`src/rtl/auth_pkg.sv`:
```
// auth_pkg: shared state encoding, user id width and default session timing
package auth_pkg;
   localparam int ID_W             = 3;
   localparam int DEF_MAX_FAILS    = 3;
   localparam int DEF_LOCK_CYCLES  = 500;
   localparam int DEF_IDLE_TIMEOUT = 3000;
   localparam int DEF_GUEST_LIMIT  = 6000;
   localparam int DEF_CNT_W        = 16;
   typedef enum logic [2:0] {
      ST_IDLE    = 3'd0,
      ST_ENTRY   = 3'd1,
      ST_LOCKED  = 3'd2,
      ST_SESSION = 3'd3,
      ST_LOGOUT  = 3'd4
   } state_t;
endpackage

```
`src/rtl/auth_session_ctrl_if.sv`:
```
// auth_session_ctrl_if: Authentication/GameController <-> session controller signals
// master drives auth_*, pwenter, game_activity, log_out_ctrl; slave (the controller) drives the rest
interface auth_session_ctrl_if;
   import auth_pkg::*;
   logic            auth_pass;
   logic            auth_fail;
   logic            auth_guest;
   logic [ID_W-1:0] auth_id;
   logic            pwenter;
   logic            game_activity;
   logic            log_out_ctrl;
   logic            auth_en;
   logic            auth_clr;
   logic            log_in_ctrl;
   logic            isGuest_ctrl;
   logic [ID_W-1:0] intID_ctrl;
   logic            locked_out;
   logic            timeout_evt;
   modport master (
      output auth_pass, auth_fail, auth_guest, auth_id, pwenter, game_activity, log_out_ctrl,
      input  auth_en, auth_clr, log_in_ctrl, isGuest_ctrl, intID_ctrl, locked_out, timeout_evt
   );
   modport slave (
      input  auth_pass, auth_fail, auth_guest, auth_id, pwenter, game_activity, log_out_ctrl,
      output auth_en, auth_clr, log_in_ctrl, isGuest_ctrl, intID_ctrl, locked_out, timeout_evt
   );
endinterface

```
`src/rtl/sat_timer.sv`:
```
// sat_timer: saturating up-counter with clear, enable and terminal-count compare
// ports: clk, rst, clr (zero next cycle), en (count), lim (compare value), hit (cnt == lim)
module sat_timer #(
   parameter int W = 16
) (
   input  logic         clk,
   input  logic         rst,
   input  logic         clr,
   input  logic         en,
   input  logic [W-1:0] lim,
   output logic         hit
);
   logic [W-1:0] cnt;
   always_ff @(posedge clk) begin
      if (rst || clr) cnt <= '0;
      else if (en && cnt != '1) cnt <= cnt + 1'b1;
   end
   assign hit = cnt == lim;
endmodule

```
`src/rtl/auth_session_ctrl.sv`:
```
// auth_session_ctrl: login sequencing, failed-attempt lockout, inactivity and guest time limits
// ports: clk, rst (sync, active-high), bus (slave side of auth_session_ctrl_if)
module auth_session_ctrl import auth_pkg::*; #(
   parameter int MAX_FAILS    = DEF_MAX_FAILS,
   parameter int LOCK_CYCLES  = DEF_LOCK_CYCLES,
   parameter int IDLE_TIMEOUT = DEF_IDLE_TIMEOUT,
   parameter int GUEST_LIMIT  = DEF_GUEST_LIMIT,
   parameter int CNT_W        = DEF_CNT_W
) (
   input logic                clk,
   input logic                rst,
   auth_session_ctrl_if.slave bus
);
   localparam int FW = $clog2(MAX_FAILS + 1);
   state_t           state, state_n;
   logic [FW-1:0]    fail_cnt, fail_cnt_n, fail_inc;
   logic             rst_q, t_clr, t_hit, g_clr, g_hit, clr_n, timeout_n;
   logic [CNT_W-1:0] t_lim;
   // one timer serves idle timeout and lock duration; only the compare value changes
   assign t_lim    = state == ST_LOCKED ? CNT_W'(LOCK_CYCLES - 1) : CNT_W'(IDLE_TIMEOUT - 1);
   assign g_clr    = !(state == ST_SESSION && bus.isGuest_ctrl);
   assign fail_inc = fail_cnt == FW'(MAX_FAILS) ? fail_cnt : fail_cnt + 1'b1;
   sat_timer #(.W(CNT_W)) u_idle_timer (
      .clk(clk), .rst(rst), .clr(t_clr), .en(1'b1), .lim(t_lim), .hit(t_hit)
   );
   sat_timer #(.W(CNT_W)) u_guest_timer (
      .clk(clk), .rst(rst), .clr(g_clr), .en(1'b1), .lim(CNT_W'(GUEST_LIMIT - 1)), .hit(g_hit)
   );
   always_comb begin
      state_n    = state;
      fail_cnt_n = fail_cnt;
      t_clr      = 1'b0;
      clr_n      = 1'b0;
      timeout_n  = 1'b0;
      case (state)
         ST_IDLE: begin
            t_clr = 1'b1;
            if (bus.pwenter) state_n = ST_ENTRY;
         end
         ST_ENTRY: begin
            t_clr = bus.pwenter;
            // a fail outranks a simultaneous pass
            if (bus.auth_fail) begin
               t_clr      = 1'b1;
               fail_cnt_n = fail_inc;
               if (fail_inc == FW'(MAX_FAILS)) begin
                  state_n    = ST_LOCKED;
                  fail_cnt_n = '0;
                  clr_n      = 1'b1;
               end
            end else if (bus.auth_pass) begin
               state_n    = ST_SESSION;
               fail_cnt_n = '0;
               t_clr      = 1'b1;
            end else if (t_hit) begin
               state_n   = ST_IDLE;
               t_clr     = 1'b1;
               clr_n     = 1'b1;
               timeout_n = 1'b1;
            end
         end
         ST_LOCKED: begin
            if (t_hit) begin
               state_n = ST_IDLE;
               t_clr   = 1'b1;
               clr_n   = 1'b1;
            end
         end
         ST_SESSION: begin
            t_clr = bus.pwenter | bus.game_activity;
            if (bus.log_out_ctrl || t_hit || g_hit) begin
               state_n   = ST_LOGOUT;
               t_clr     = 1'b1;
               clr_n     = 1'b1;
               timeout_n = !bus.log_out_ctrl;
            end
         end
         ST_LOGOUT: begin
            t_clr = 1'b1;
            // a held request parks here so it ends only one session
            if (!bus.log_out_ctrl) state_n = ST_IDLE;
         end
         default: begin
            t_clr   = 1'b1;
            state_n = ST_IDLE;
         end
      endcase
   end
   // outputs are registered from the next state so they line up with the state register
   always_ff @(posedge clk) begin
      if (rst) begin
         state            <= ST_IDLE;
         fail_cnt         <= '0;
         rst_q            <= 1'b1;
         bus.auth_en      <= 1'b0;
         bus.auth_clr     <= 1'b0;
         bus.log_in_ctrl  <= 1'b0;
         bus.isGuest_ctrl <= 1'b0;
         bus.intID_ctrl   <= '0;
         bus.locked_out   <= 1'b0;
         bus.timeout_evt  <= 1'b0;
      end else begin
         state            <= state_n;
         fail_cnt         <= fail_cnt_n;
         rst_q            <= 1'b0;
         bus.auth_en      <= state_n == ST_IDLE || state_n == ST_ENTRY;
         bus.auth_clr     <= clr_n | rst_q;
         bus.log_in_ctrl  <= state_n == ST_SESSION;
         bus.locked_out   <= state_n == ST_LOCKED;
         bus.timeout_evt  <= timeout_n;
         bus.isGuest_ctrl <= state_n != ST_SESSION ? 1'b0 : state == ST_SESSION ? bus.isGuest_ctrl : bus.auth_guest;
         bus.intID_ctrl   <= state_n != ST_SESSION ? '0 : state == ST_SESSION ? bus.intID_ctrl : bus.auth_id;
      end
   end
endmodule
```
`src/flat_wrapper.sv`:
```
// flat-port wrapper written by rule: the top's interface ports become plain ports
module auth_session_ctrl_flat import auth_pkg::*;
#(
   parameter int MAX_FAILS    = DEF_MAX_FAILS,
   parameter int LOCK_CYCLES  = DEF_LOCK_CYCLES,
   parameter int IDLE_TIMEOUT = DEF_IDLE_TIMEOUT,
   parameter int GUEST_LIMIT  = DEF_GUEST_LIMIT,
   parameter int CNT_W        = DEF_CNT_W
)
  (clk, rst, bus_auth_pass, bus_auth_fail, bus_auth_guest, bus_auth_id, bus_pwenter, bus_game_activity, bus_log_out_ctrl, bus_auth_en, bus_auth_clr, bus_log_in_ctrl, bus_isGuest_ctrl, bus_intID_ctrl, bus_locked_out, bus_timeout_evt);
  auth_session_ctrl_if bus_i ();
  input logic clk;
  input logic rst;
  input wire logic [$bits(bus_i.auth_pass)-1:0] bus_auth_pass;
  input wire logic [$bits(bus_i.auth_fail)-1:0] bus_auth_fail;
  input wire logic [$bits(bus_i.auth_guest)-1:0] bus_auth_guest;
  input wire logic [$bits(bus_i.auth_id)-1:0] bus_auth_id;
  input wire logic [$bits(bus_i.pwenter)-1:0] bus_pwenter;
  input wire logic [$bits(bus_i.game_activity)-1:0] bus_game_activity;
  input wire logic [$bits(bus_i.log_out_ctrl)-1:0] bus_log_out_ctrl;
  output wire logic [$bits(bus_i.auth_en)-1:0] bus_auth_en;
  output wire logic [$bits(bus_i.auth_clr)-1:0] bus_auth_clr;
  output wire logic [$bits(bus_i.log_in_ctrl)-1:0] bus_log_in_ctrl;
  output wire logic [$bits(bus_i.isGuest_ctrl)-1:0] bus_isGuest_ctrl;
  output wire logic [$bits(bus_i.intID_ctrl)-1:0] bus_intID_ctrl;
  output wire logic [$bits(bus_i.locked_out)-1:0] bus_locked_out;
  output wire logic [$bits(bus_i.timeout_evt)-1:0] bus_timeout_evt;
  assign bus_i.auth_pass = bus_auth_pass;
  assign bus_i.auth_fail = bus_auth_fail;
  assign bus_i.auth_guest = bus_auth_guest;
  assign bus_i.auth_id = bus_auth_id;
  assign bus_i.pwenter = bus_pwenter;
  assign bus_i.game_activity = bus_game_activity;
  assign bus_i.log_out_ctrl = bus_log_out_ctrl;
  assign bus_auth_en = bus_i.auth_en;
  assign bus_auth_clr = bus_i.auth_clr;
  assign bus_log_in_ctrl = bus_i.log_in_ctrl;
  assign bus_isGuest_ctrl = bus_i.isGuest_ctrl;
  assign bus_intID_ctrl = bus_i.intID_ctrl;
  assign bus_locked_out = bus_i.locked_out;
  assign bus_timeout_evt = bus_i.timeout_evt;
  auth_session_ctrl #(.MAX_FAILS(MAX_FAILS), .LOCK_CYCLES(LOCK_CYCLES), .IDLE_TIMEOUT(IDLE_TIMEOUT), .GUEST_LIMIT(GUEST_LIMIT), .CNT_W(CNT_W)) u_core (.clk(clk), .rst(rst), .bus(bus_i));
endmodule
```
`config.mk`:
```
export PLATFORM = ihp-sg13g2
export DESIGN_NAME = auth_session_ctrl_flat
export DESIGN_NICKNAME = d
export VERILOG_FILES = /design/src/rtl/auth_pkg.sv /design/src/rtl/auth_session_ctrl_if.sv /design/src/rtl/sat_timer.sv /design/src/rtl/auth_session_ctrl.sv /design/src/flat_wrapper.sv
export SDC_FILE = /design/constraint.sdc
export NUM_CORES = 1
export LEC_CHECK = 0
export BUFFER_PORTS_ARGS = -buffer_cell sg13g2_buf_2
export CAP_MARGIN = 20
export CORE_UTILIZATION = 42
export CTS_CLUSTER_SIZE = 8
export DETAILED_ROUTE_END_ITERATION = 8
export PLACE_DENSITY = 0.59
export SLEW_MARGIN = 20
export SYNTH_ARGS = -nofsm -noshare
export SYNTH_HDL_FRONTEND = slang
export SYNTH_HIERARCHICAL = 1
export SYNTH_SLANG_ARGS = --single-unit
```
`constraint.sdc`:
```
create_clock -name clk -period 2.1 [get_ports clk]
set_clock_uncertainty 0.2 [all_clocks]
set_input_delay 0.105 -clock clk [delete_from_list [all_inputs] [get_ports clk]]
set_output_delay 0.105 -clock clk [all_outputs]
set_load 0.02 [all_outputs]
```
==> impl_metrics.toml, run 1 <==
[outcome]
status = "finished clean"

[power_and_ir_drop]
power.density_nw_per_um2 = 267
power_frac_comb_pct = 6.4
power_mw = 1.68
p_sw_mw = 0.257
peakVddDrop_mv = 2.55
seqPwrFrac_pct = 72.6
intPower_mw = 1.43
clockPowerShare_pct = 21.0
switching_share_pct = 15.3
p_leak_nw = 382

[timing]
fin_crit_sh_pct = 91.2
rsz0062_at_grt = "no"
drv_slew = 0
fin_crit_ns = 1.91
worstMarginPinSlew_ns = 0.338
fmax_mhz = 522
relSlewSlack_pct = 86.5
drv_fanout = 0
setup_tns_ns = 0
setup_violations = 0
hold_viol = 0

[critical_path]
path_cells = "inv_1, nor2_2, nand2_2, xnor2_1, nand4_1, nor4_2, nor3_2, a21oi_1, or3_1, or2_1, buf_4, nor3_1"
crit_fanout = 8
cp-start-kind = "flop"
reg2reg_depth = 12
cp_slowest_stage_delay_ns = 0.26
r2r-end = "u_core/u_idle_timer/cnt[14]"
crit_type = "reg2reg"
crit_arrival_ns = 1.84
r2r_slack_ns = 0.19
setup.worst_path.end_class = "flop"
slowest_stage = "nor4_2"
required_ns = 2.02
worstReg2RegStart = "u_core/state[1]"
crit_buf_inv = 2
cp_top_family = "simple AND/OR/NAND/NOR gates"

[min_path]
min_delay_worst_endpoint = "u_core/bus.locked_out"
hp-class = "in2reg"
holdCritStartpoint = "bus_pwenter"
holdPathStages = 4

[synthesis]
ys_seq_elements = 47
ys_top_cells_by_area = "dfrbpq_1 44%, xnor2_1 9.4%, a21oi_1 5.9%"
synth_area_um2 = 5230
ys_types = 32
yosys_warnings = 6
synth_top_area_cell = "dfrbpq_1"
synth_top_flop_cell = "dfrbpq_1"
avgSynthCellArea_um2 = 16.3
yosysMostFrequentCell = "dfrbpq_1"
synth_commonest_cells = "47 x dfrbpq_1, 34 x a21oi_1, 34 x xnor2_1"
syn-instance-count = 321
netlist.area_leader.share_pct = 44.0
synth.yosys.seq_area_share_pct = 44.0

[clock_network]
clock-root-buffer = "buf_4"
cts.sinks = 47
clk_latency_ns = 0.23
h-tree-depth = 3
cts_buffers = 9
cts_buffer_depth = 2
clk_pin_slew_worst_paths_ns = 0.05
cts_tree = "done"

[cells_and_area]
nets = 457
antennaDiodeCount = 0
area_delta_synth_final_pct = 20.5
stdcell_area_um2 = 6300
drive_gt1_share_pct = 10.6
fin_cells = 445

[global_routing]
grt_usage_pct = 5.78
grt_overflow = 0
antenna_found_initial = 0
grt_max_degree = 9
grt_pass1_vias = 2463
grt_pass1_wl_um = 14400

[die]
coreArea_um2 = 12200
die_h_um = 147
rows = 29
io-pin-count = 20
n_tap_cell = 0
initial_utilization_pct = 43.0
die_area_um2 = 21500
dieWidth_um = 147

[drt]
vias = 2417
first_pass_iters = 4
post_drt_wl_per_cell_um = 19.6
wl_metal3_um = 3670
route.metal4.wl_um = 230
avgViaCountPerCell = 5.43
wl_metal2_um = 4810
drtIter0Drc = 227
wirelength_um = 8700
postRouteAntennaNets = 0
drc = 0

[placement]
dpl-instance-area_um2 = 6000
gp_congestion = 0.440
portBuffers = 19
dp.cells = 426
dp_hpwl_um = 6560

[job]
maxCapViolations = 0
==> per-stage QoR <==
stage                     setup slack [ns]  util, %  hold slack [ns]
after floorplan                     0.0194        -          -0.0628
after global placement              0.0601     49.4           0.0742
after detailed placement           -0.0270     49.4           0.0799
after CTS                           0.0280     51.6           0.0211
after global routing                0.0328     51.8           0.0290
final                                0.185     51.8           0.0242
==> cells in the final DEF (no fill, tap or decap), types with 2 or more instances in the layout <==
master         instances
a21oi_1               34
a22oi_1                4
and2_1                11
and3_1                 5
and4_1                 2
buf_1                 18
buf_2                 19
buf_4                 10
dfrbpq_1              47
dlygate4sd3_1          8
inv_1                  7
mux2_1                12
nand2_1               11
nand2b_1               6
nand3_1               24
nand3b_1               5
nand4_1               15
nor2_1                28
nor2_2                 4
nor2b_1                6
nor2b_2                2
nor3_1                 7
nor3_2                 6
nor4_1                 4
nor4_2                 5
o21ai_1               12
or2_1                  2
or3_1                 12
tiehi                 71
tielo                 12
xnor2_1               34
==> metal layers <==
| layer | GRT usage [%] | share of wire, % | vias to the layer above |
|---|---|---|---|
| Metal1 | - | - | 1343 |
| Metal2 | 15.1 | 55 | 1033 |
| Metal3 | 8.74 | 42 | 41 |
| Metal4 | 0 | 2.6 | 0 |
| Metal5 | 0 | 0 | - |
==> cells by family (layout without fill, tap and decap cells) <==
kind of cell | after synthesis | after routing | synth area share [%]
compound gates | 51 | 51 | 9.09
mux | 12 | 12 | 4.17
buf+inv | 17 | 62 | 2.78
xor+xnor | 34 | 34 | 9.44
simple gates | 156 | 156 | 29.9
other cells | 4 | 83 | 0.555
flops | 47 | 47 | 44.0
==> sequential cells by signal, summed over array words and instances, names as in the netlist <==
signal,cells
u_core/u_guest_timer/cnt,16
u_core/bus.timeout_evt,1
u_core/rst_q,1
u_core/bus.auth_clr,1
u_core/bus.auth_en,1
u_core/u_idle_timer/cnt,16
u_core/bus.isGuest_ctrl,1
u_core/fail_cnt,2
u_core/bus.locked_out,1
u_core/bus.log_in_ctrl,1
u_core/state,3
u_core/bus.intID_ctrl,3
==> final cells by class <==
cell class	instances	area [um2]
fillers	736	5850
repair buffers	46	448
clock inverters	1	5.44
flip-flops and latches	47	2300
inverters	6	32.7
clock buffers	9	131
tie cells	83	602
multi-input cells	253	2780
==> power by group through the flow <==
stage	Combinational [mW]	Sequential [mW]	Clock, mW
floorplan	0.0665	1.24	0
global placement	0.0944	1.24	0
detailed placement	0.0945	1.24	0
CTS	0.104	1.22	0.372
global route	0.120	1.22	0.407
finish	0.107	1.22	0.354
==> what timing repair did <==
action                                  4_1_cts  5_1_grt
pin swaps                                     0        1
endpoints found under the hold margin         9        0
resized for setup                             1        5
hold buffers                                  8        0
endpoints found under the setup margin        8       22
setup buffers                                 0        1
==> tightest hold or removal path, cell delays in order <==
cell and delay (ns):
buf_2 0.07, and3_1 0.12, a221oi_1 0.06, and2_1 0.07
==> worst max-delay path by stage <==
| stage | from | endpoint | slack [ns] | cells after the start |
|---|---|---|---|---|
| floorplan | u_core/state[1] | u_core/u_idle_timer/cnt[12] | 0.02 | 15 |
| global placement | u_core/state[1] | u_core/u_idle_timer/cnt[14] | 0.06 | 13 |
| detailed placement | u_core/state[1] | u_core/u_idle_timer/cnt[14] | -0.03 | 13 |
| CTS | u_core/state[1] | u_core/u_idle_timer/cnt[14] | 0.03 | 13 |
| global route | u_core/state[1] | u_core/u_idle_timer/cnt[6] | 0.03 | 12 |
| finish | u_core/state[1] | u_core/u_idle_timer/cnt[14] | 0.19 | 12 |
Power figures use the tool's default switching activity.
==> run 2: changes to the inputs <==
BUFFER_PORTS_ARGS = default   (was -buffer_cell sg13g2_buf_2)
CORE_MARGIN = 24   (was default)
CORE_UTILIZATION = 40   (was 42)
DONT_BUFFER_PORTS = 1   (was default)
PLACE_DENSITY = 0.55   (was 0.59)
==> impl_metrics.toml, run 2 (synthesized netlist as in run 1, its figures left out) <==
[outcome]
status = "finished clean"

[global_routing]
grt_pass1_wl_um = 14400
grt_max_degree = 12
grt_overflow = 0
grt_usage_pct = 4.79
grt_pass1_vias = 2352
antenna_found_initial = 0

[critical_path]
setup.worst_path.end_class = "flop"
cp-start-kind = "flop"
crit_fanout = 7
worstReg2RegStart = "u_core/state[1]"
crit_type = "reg2reg"
r2r-end = "u_core/u_idle_timer/cnt[13]"
reg2reg_depth = 14
required_ns = 2.01
crit_arrival_ns = 1.82
r2r_slack_ns = 0.19

[timing]
worstMarginPinSlew_ns = 0.325
fin_crit_ns = 1.91
fmax_mhz = 525
setup_tns_ns = 0
fin_crit_sh_pct = 90.8
hold_viol = 0
drv_fanout = 0
holdWs_ns = 0.0463
drv_slew = 0
timing.final.ws_setup_ns = 0.194
setup_violations = 0
relSlewSlack_pct = 87.0

[power_and_ir_drop]
peakVddDrop_mv = 4.27
clockPowerShare_pct = 21.1
switching_share_pct = 15.3
p_leak_nw = 414
power.density_nw_per_um2 = 272
intPower_mw = 1.42
p_sw_mw = 0.256
power_frac_comb_pct = 5.7
seqPwrFrac_pct = 73.2
power_mw = 1.68

[drt]
drc = 0
vias = 2381
post_drt_wl_per_cell_um = 20.8
wirelength_um = 8870
avgViaCountPerCell = 5.58
drtIter0Drc = 115
postRouteAntennaNets = 0
first_pass_iters = 4

[die]
n_tap_cell = 0
die_area_um2 = 26300
rows = 29
io-pin-count = 20
die_h_um = 162
dieWidth_um = 162
initial_utilization_pct = 41.7
coreArea_um2 = 12500

[clock_network]
cts.sinks = 47
clock-root-buffer = "buf_4"
cts_buffers = 9
cts_tree = "done"
h-tree-depth = 3
clk_pin_slew_worst_paths_ns = 0.05
cts_buffer_depth = 2
clk_latency_ns = 0.23

[cells_and_area]
top_regs = "u_core/u_guest_timer/cnt: 16 flops, u_core/u_idle_timer/cnt: 16 flops"
area_delta_synth_final_pct = 17.7
drive_gt1_share_pct = 7.73
antennaDiodeCount = 0
fin_cells = 427
nets = 439
final_common_cell = "tiehi"
final_cell_mix = "71 x tiehi, 46 x dfrbpq_1, 34 x a21oi_1, 34 x xnor2_1, 28 x nor2_1"

[placement]
dpl_worst_slack_ns = -0.0000689
portBuffers = 0
dp.cells = 407
dp_hpwl_um = 6620
gp_congestion = 0.495

[min_path]
holdCritStartpoint = "bus_log_out_ctrl"
hp-class = "in2reg"
min_delay_worst_endpoint = "u_core/bus.auth_clr"
holdPathStages = 4

[job]
maxCapViolations = 0
==> run 2: cell types whose count changed in the layout (fill, tap and decap cells not counted) <==
cell and change:
nor4_1 -1, buf_1 -1, dfrbpq_1 -1, buf_2 -17
or2_1 -1, dfrbpq_2 +1, or2_2 +1, nor4_2 +1
==> run 2: worst max-delay path, stage by stage (launching register included) <==
cell      delay, ns
dfrbpq_1       0.19
inv_1          0.05
nor2_2         0.08
nand2_2        0.10
inv_1          0.06
xnor2_1        0.09
nand4_1        0.12
nor4_2         0.22
buf_2          0.15
nor3_1         0.05
a21oi_1        0.08
or3_1          0.11
or2_2          0.13
buf_1          0.12
nor4_2         0.06
==> run 2: how the worst max path moves through the flow <==
stage | start | end | slack [ns] | cells past startpoint
global placement | u_core/state[1] | u_core/u_idle_timer/cnt[11] | 0.07 | 14
CTS | u_core/state[1] | u_core/u_idle_timer/cnt[8] | 0.03 | 13
global route | u_core/state[1] | u_core/u_idle_timer/cnt[13] | -0.003 | 14
floorplan | u_core/state[1] | u_core/u_idle_timer/cnt[12] | 0.02 | 15
finish | u_core/state[1] | u_core/u_idle_timer/cnt[13] | 0.19 | 14
detailed placement | u_core/state[1] | u_core/u_idle_timer/cnt[1] | -0.00007 | 14
==> run 2: metal layers <==
layer   track usage (%)  routed length (um)  up-vias
Metal4                0                 146        0
Metal3             7.90                4040       40
Metal5                0                   0        -
Metal2             11.7                4680     1038
Metal1                -                   -     1303
==> run 2: final cells by class <==
cell class	instances	area, um2
sequential	47	2300
timing repair buffer	28	287
inverter	6	32.7
clock inverter	1	5.44
clock buffer	9	131
multi-input combinational	253	2790
tie	83	602
fill	758	6370
==> run 2: repair_timing <==
item                       4_1_cts  5_1_grt
setup endpoints to repair        6       24
hold buffers                     8        0
setup buffers                    0        1
hold endpoints to repair        29        0
resized for setup                1       10
pin swaps                        0        3
==> run 2: per-stage QoR <==
step | instance area, um2 | utilization [%]
3_5_place_dp | 5830 | 46.6
5_1_grt | 6150 | 49.1
4_1_cts | 6100 | 48.7
2_1_floorplan | 5810 | -
3_3_place_gp | 5830 | 46.6
6_report | 6150 | 49.1
==> run 2: power groups by stage <==
stage	combinational, mW	sequential (mW)	clock (mW)
after floorplan	0.0665	1.24	0
after global placement	0.0771	1.24	0
after detailed placement	0.0772	1.24	0
after CTS	0.0896	1.23	0.374
after global routing	0.105	1.23	0.414
final	0.0948	1.23	0.354
==> run 3: changes to the inputs <==
PLACE_DENSITY = 0.53   (was 0.55)
clock period = 1.9 ns   (was 2.1 ns; I/O delays follow)
==> impl_metrics.toml, run 3 (synthesized netlist as in run 1, its figures left out) <==
[clock_network]
cts.sinks = 47
cts_buffer_depth = 2
clk_latency_ns = 0.23
clock-root-buffer = "buf_4"
h-tree-depth = 3
cts_buffers = 9
clk_pin_slew_worst_paths_ns = 0.05
cts_tree = "done"

[die]
die_area_um2 = 26300
coreArea_um2 = 12500
rows = 29
die_h_um = 162
n_tap_cell = 0
dieWidth_um = 162
initial_utilization_pct = 41.7
io-pin-count = 20

[job]
maxCapViolations = 0

[critical_path]
required_ns = 1.82
worstReg2RegStart = "u_core/state[1]"
crit_buf_inv = 3
cp_top_family = "simple AND/OR/NAND/NOR gates"
path_cells = "inv_2, nor2_2, nand2_2, xnor2_1, nand4_1, nor4_2, buf_8, nor3_1, a21oi_1, or3_1, or2_2, buf_1, nor2_1, mux2_1"
slowest_stage = "dfrbpq_2"
cp-start-kind = "flop"
crit_fanout = 7
cp_slowest_stage_delay_ns = 0.21
setup.worst_path.end_class = "flop"
crit_type = "reg2reg"
crit_arrival_ns = 1.74
crit_start = "u_core/state[1]"

[cells_and_area]
final_common_cell = "tiehi"
final_cell_mix = "71 x tiehi, 46 x dfrbpq_1, 36 x buf_1, 34 x xnor2_1, 32 x a21oi_1"
nets = 455
finish.utilization_pct = 50.8
multi_input_area_um2 = 2800
top_regs = "u_core/u_guest_timer/cnt: 16 flops, u_core/u_idle_timer/cnt: 16 flops"
drive_gt1_share_pct = 8.69
register_area_um2 = 2300
antennaDiodeCount = 0
fillCellCount = 758
area_delta_synth_final_pct = 21.6

[global_routing]
grt_max_degree = 12
grt_overflow = 0
grt_pass1_vias = 2424
grt_pass1_wl_um = 14700
grt_usage_pct = 4.86
antenna_found_initial = 0

[min_path]
hp-class = "in2reg"
holdCritStartpoint = "bus_pwenter"

[placement]
portBuffers = 0
gp_congestion = 0.495
dpl_worst_slack_ns = -0.0584
dp_hpwl_um = 6750

[timing]
timing.final.ws_setup_ns = 0.0873
setup_violations = 0
fmax_mhz = 552
fin_crit_ns = 1.81
relSlewSlack_pct = 87.1
drv_slew = 0
hold_viol = 0
rsz0062_at_grt = "yes"
holdWs_ns = 0.0314
drv_fanout = 0
worstMarginPinSlew_ns = 0.325
fin_crit_sh_pct = 95.4

[drt]
drc = 0
vias = 2426
postRouteAntennaNets = 0
wirelength_um = 9090
first_pass_iters = 4
avgViaCountPerCell = 5.40
drtIter0Drc = 166
post_drt_wl_per_cell_um = 20.2

[power_and_ir_drop]
power_mw = 1.91
power.density_nw_per_um2 = 301
p_leak_nw = 402
peakVddDrop_mv = 3.15

[outcome]
status = "finished clean"
[run 3: worst register-to-register path, delay by kind of cell (launching register included)]
kind / cells / stage delay, ns
flip-flops: 1 / 0.21
AO/OA/AOI/OAI: 1 / 0.08
multiplexers: 1 / 0.11
buffers and inverters: 3 / 0.24
AND/OR/NAND/NOR: 8 / 0.76
XOR/XNOR: 1 / 0.09
[run 3: cell type report]
type	count	share of cell area [%]
Timing Repair Buffer	44	6.79
Tie cell	83	9.48
Clock buffer	15	2.74
Clock inverter	1	0.0856
Inverter	6	0.542
Sequential cell	47	36.3
Multi-Input combinational cell	253	44.1
[run 3: path summary, 6_finish.rpt]
check	to	slack, ns	depth (start not counted)
setup / recovery	u_core/u_idle_timer/cnt[9]	0.09	14
hold / removal	u_core/bus.log_in_ctrl	0.03	4
setup reg to reg	u_core/u_idle_timer/cnt[9]	0.09	14
hold reg to reg	u_core/bus.auth_clr	0.12	2
[run 3: report_power, final]
| part | switching [mW] | total, mW | internal (mW) |
|---|---|---|---|
| combinational | 0.0627 | 0.112 | 0.0492 |
| sequential | 0.00713 | 1.35 | 1.35 |
| clock | 0.236 | 0.448 | 0.211 |
[run 3: through the flow]
step | TNS [ns] | instances | instance area, um2
after global placement | -0.00639 | 415 | 5910
final | 0 | 449 | 6360
after detailed placement | -0.331 | 415 | 5910
after global routing | -0.336 | 449 | 6360
after floorplan | 0 | 400 | 5840
after CTS | 0 | 440 | 6230
[run 3: per-layer routing]
layer | up-vias | global-route usage (%) | wire (um)
Metal1 | 1346 | - | -
Metal2 | 1032 | 12.1 | 4920
Metal3 | 48 | 7.82 | 3920
Metal4 | 0 | 0 | 247
Metal5 | - | 0 | 0
[run 3: repair_timing]
item                                    4_1_cts  5_1_grt
pin swaps                                     1       10
hold endpoints to repair                     32        0
endpoints found under the setup margin       11       25
gates resized for setup                       3        8
cloned                                        0        0
hold buffers                                  8        0
setup buffers                                 1        9
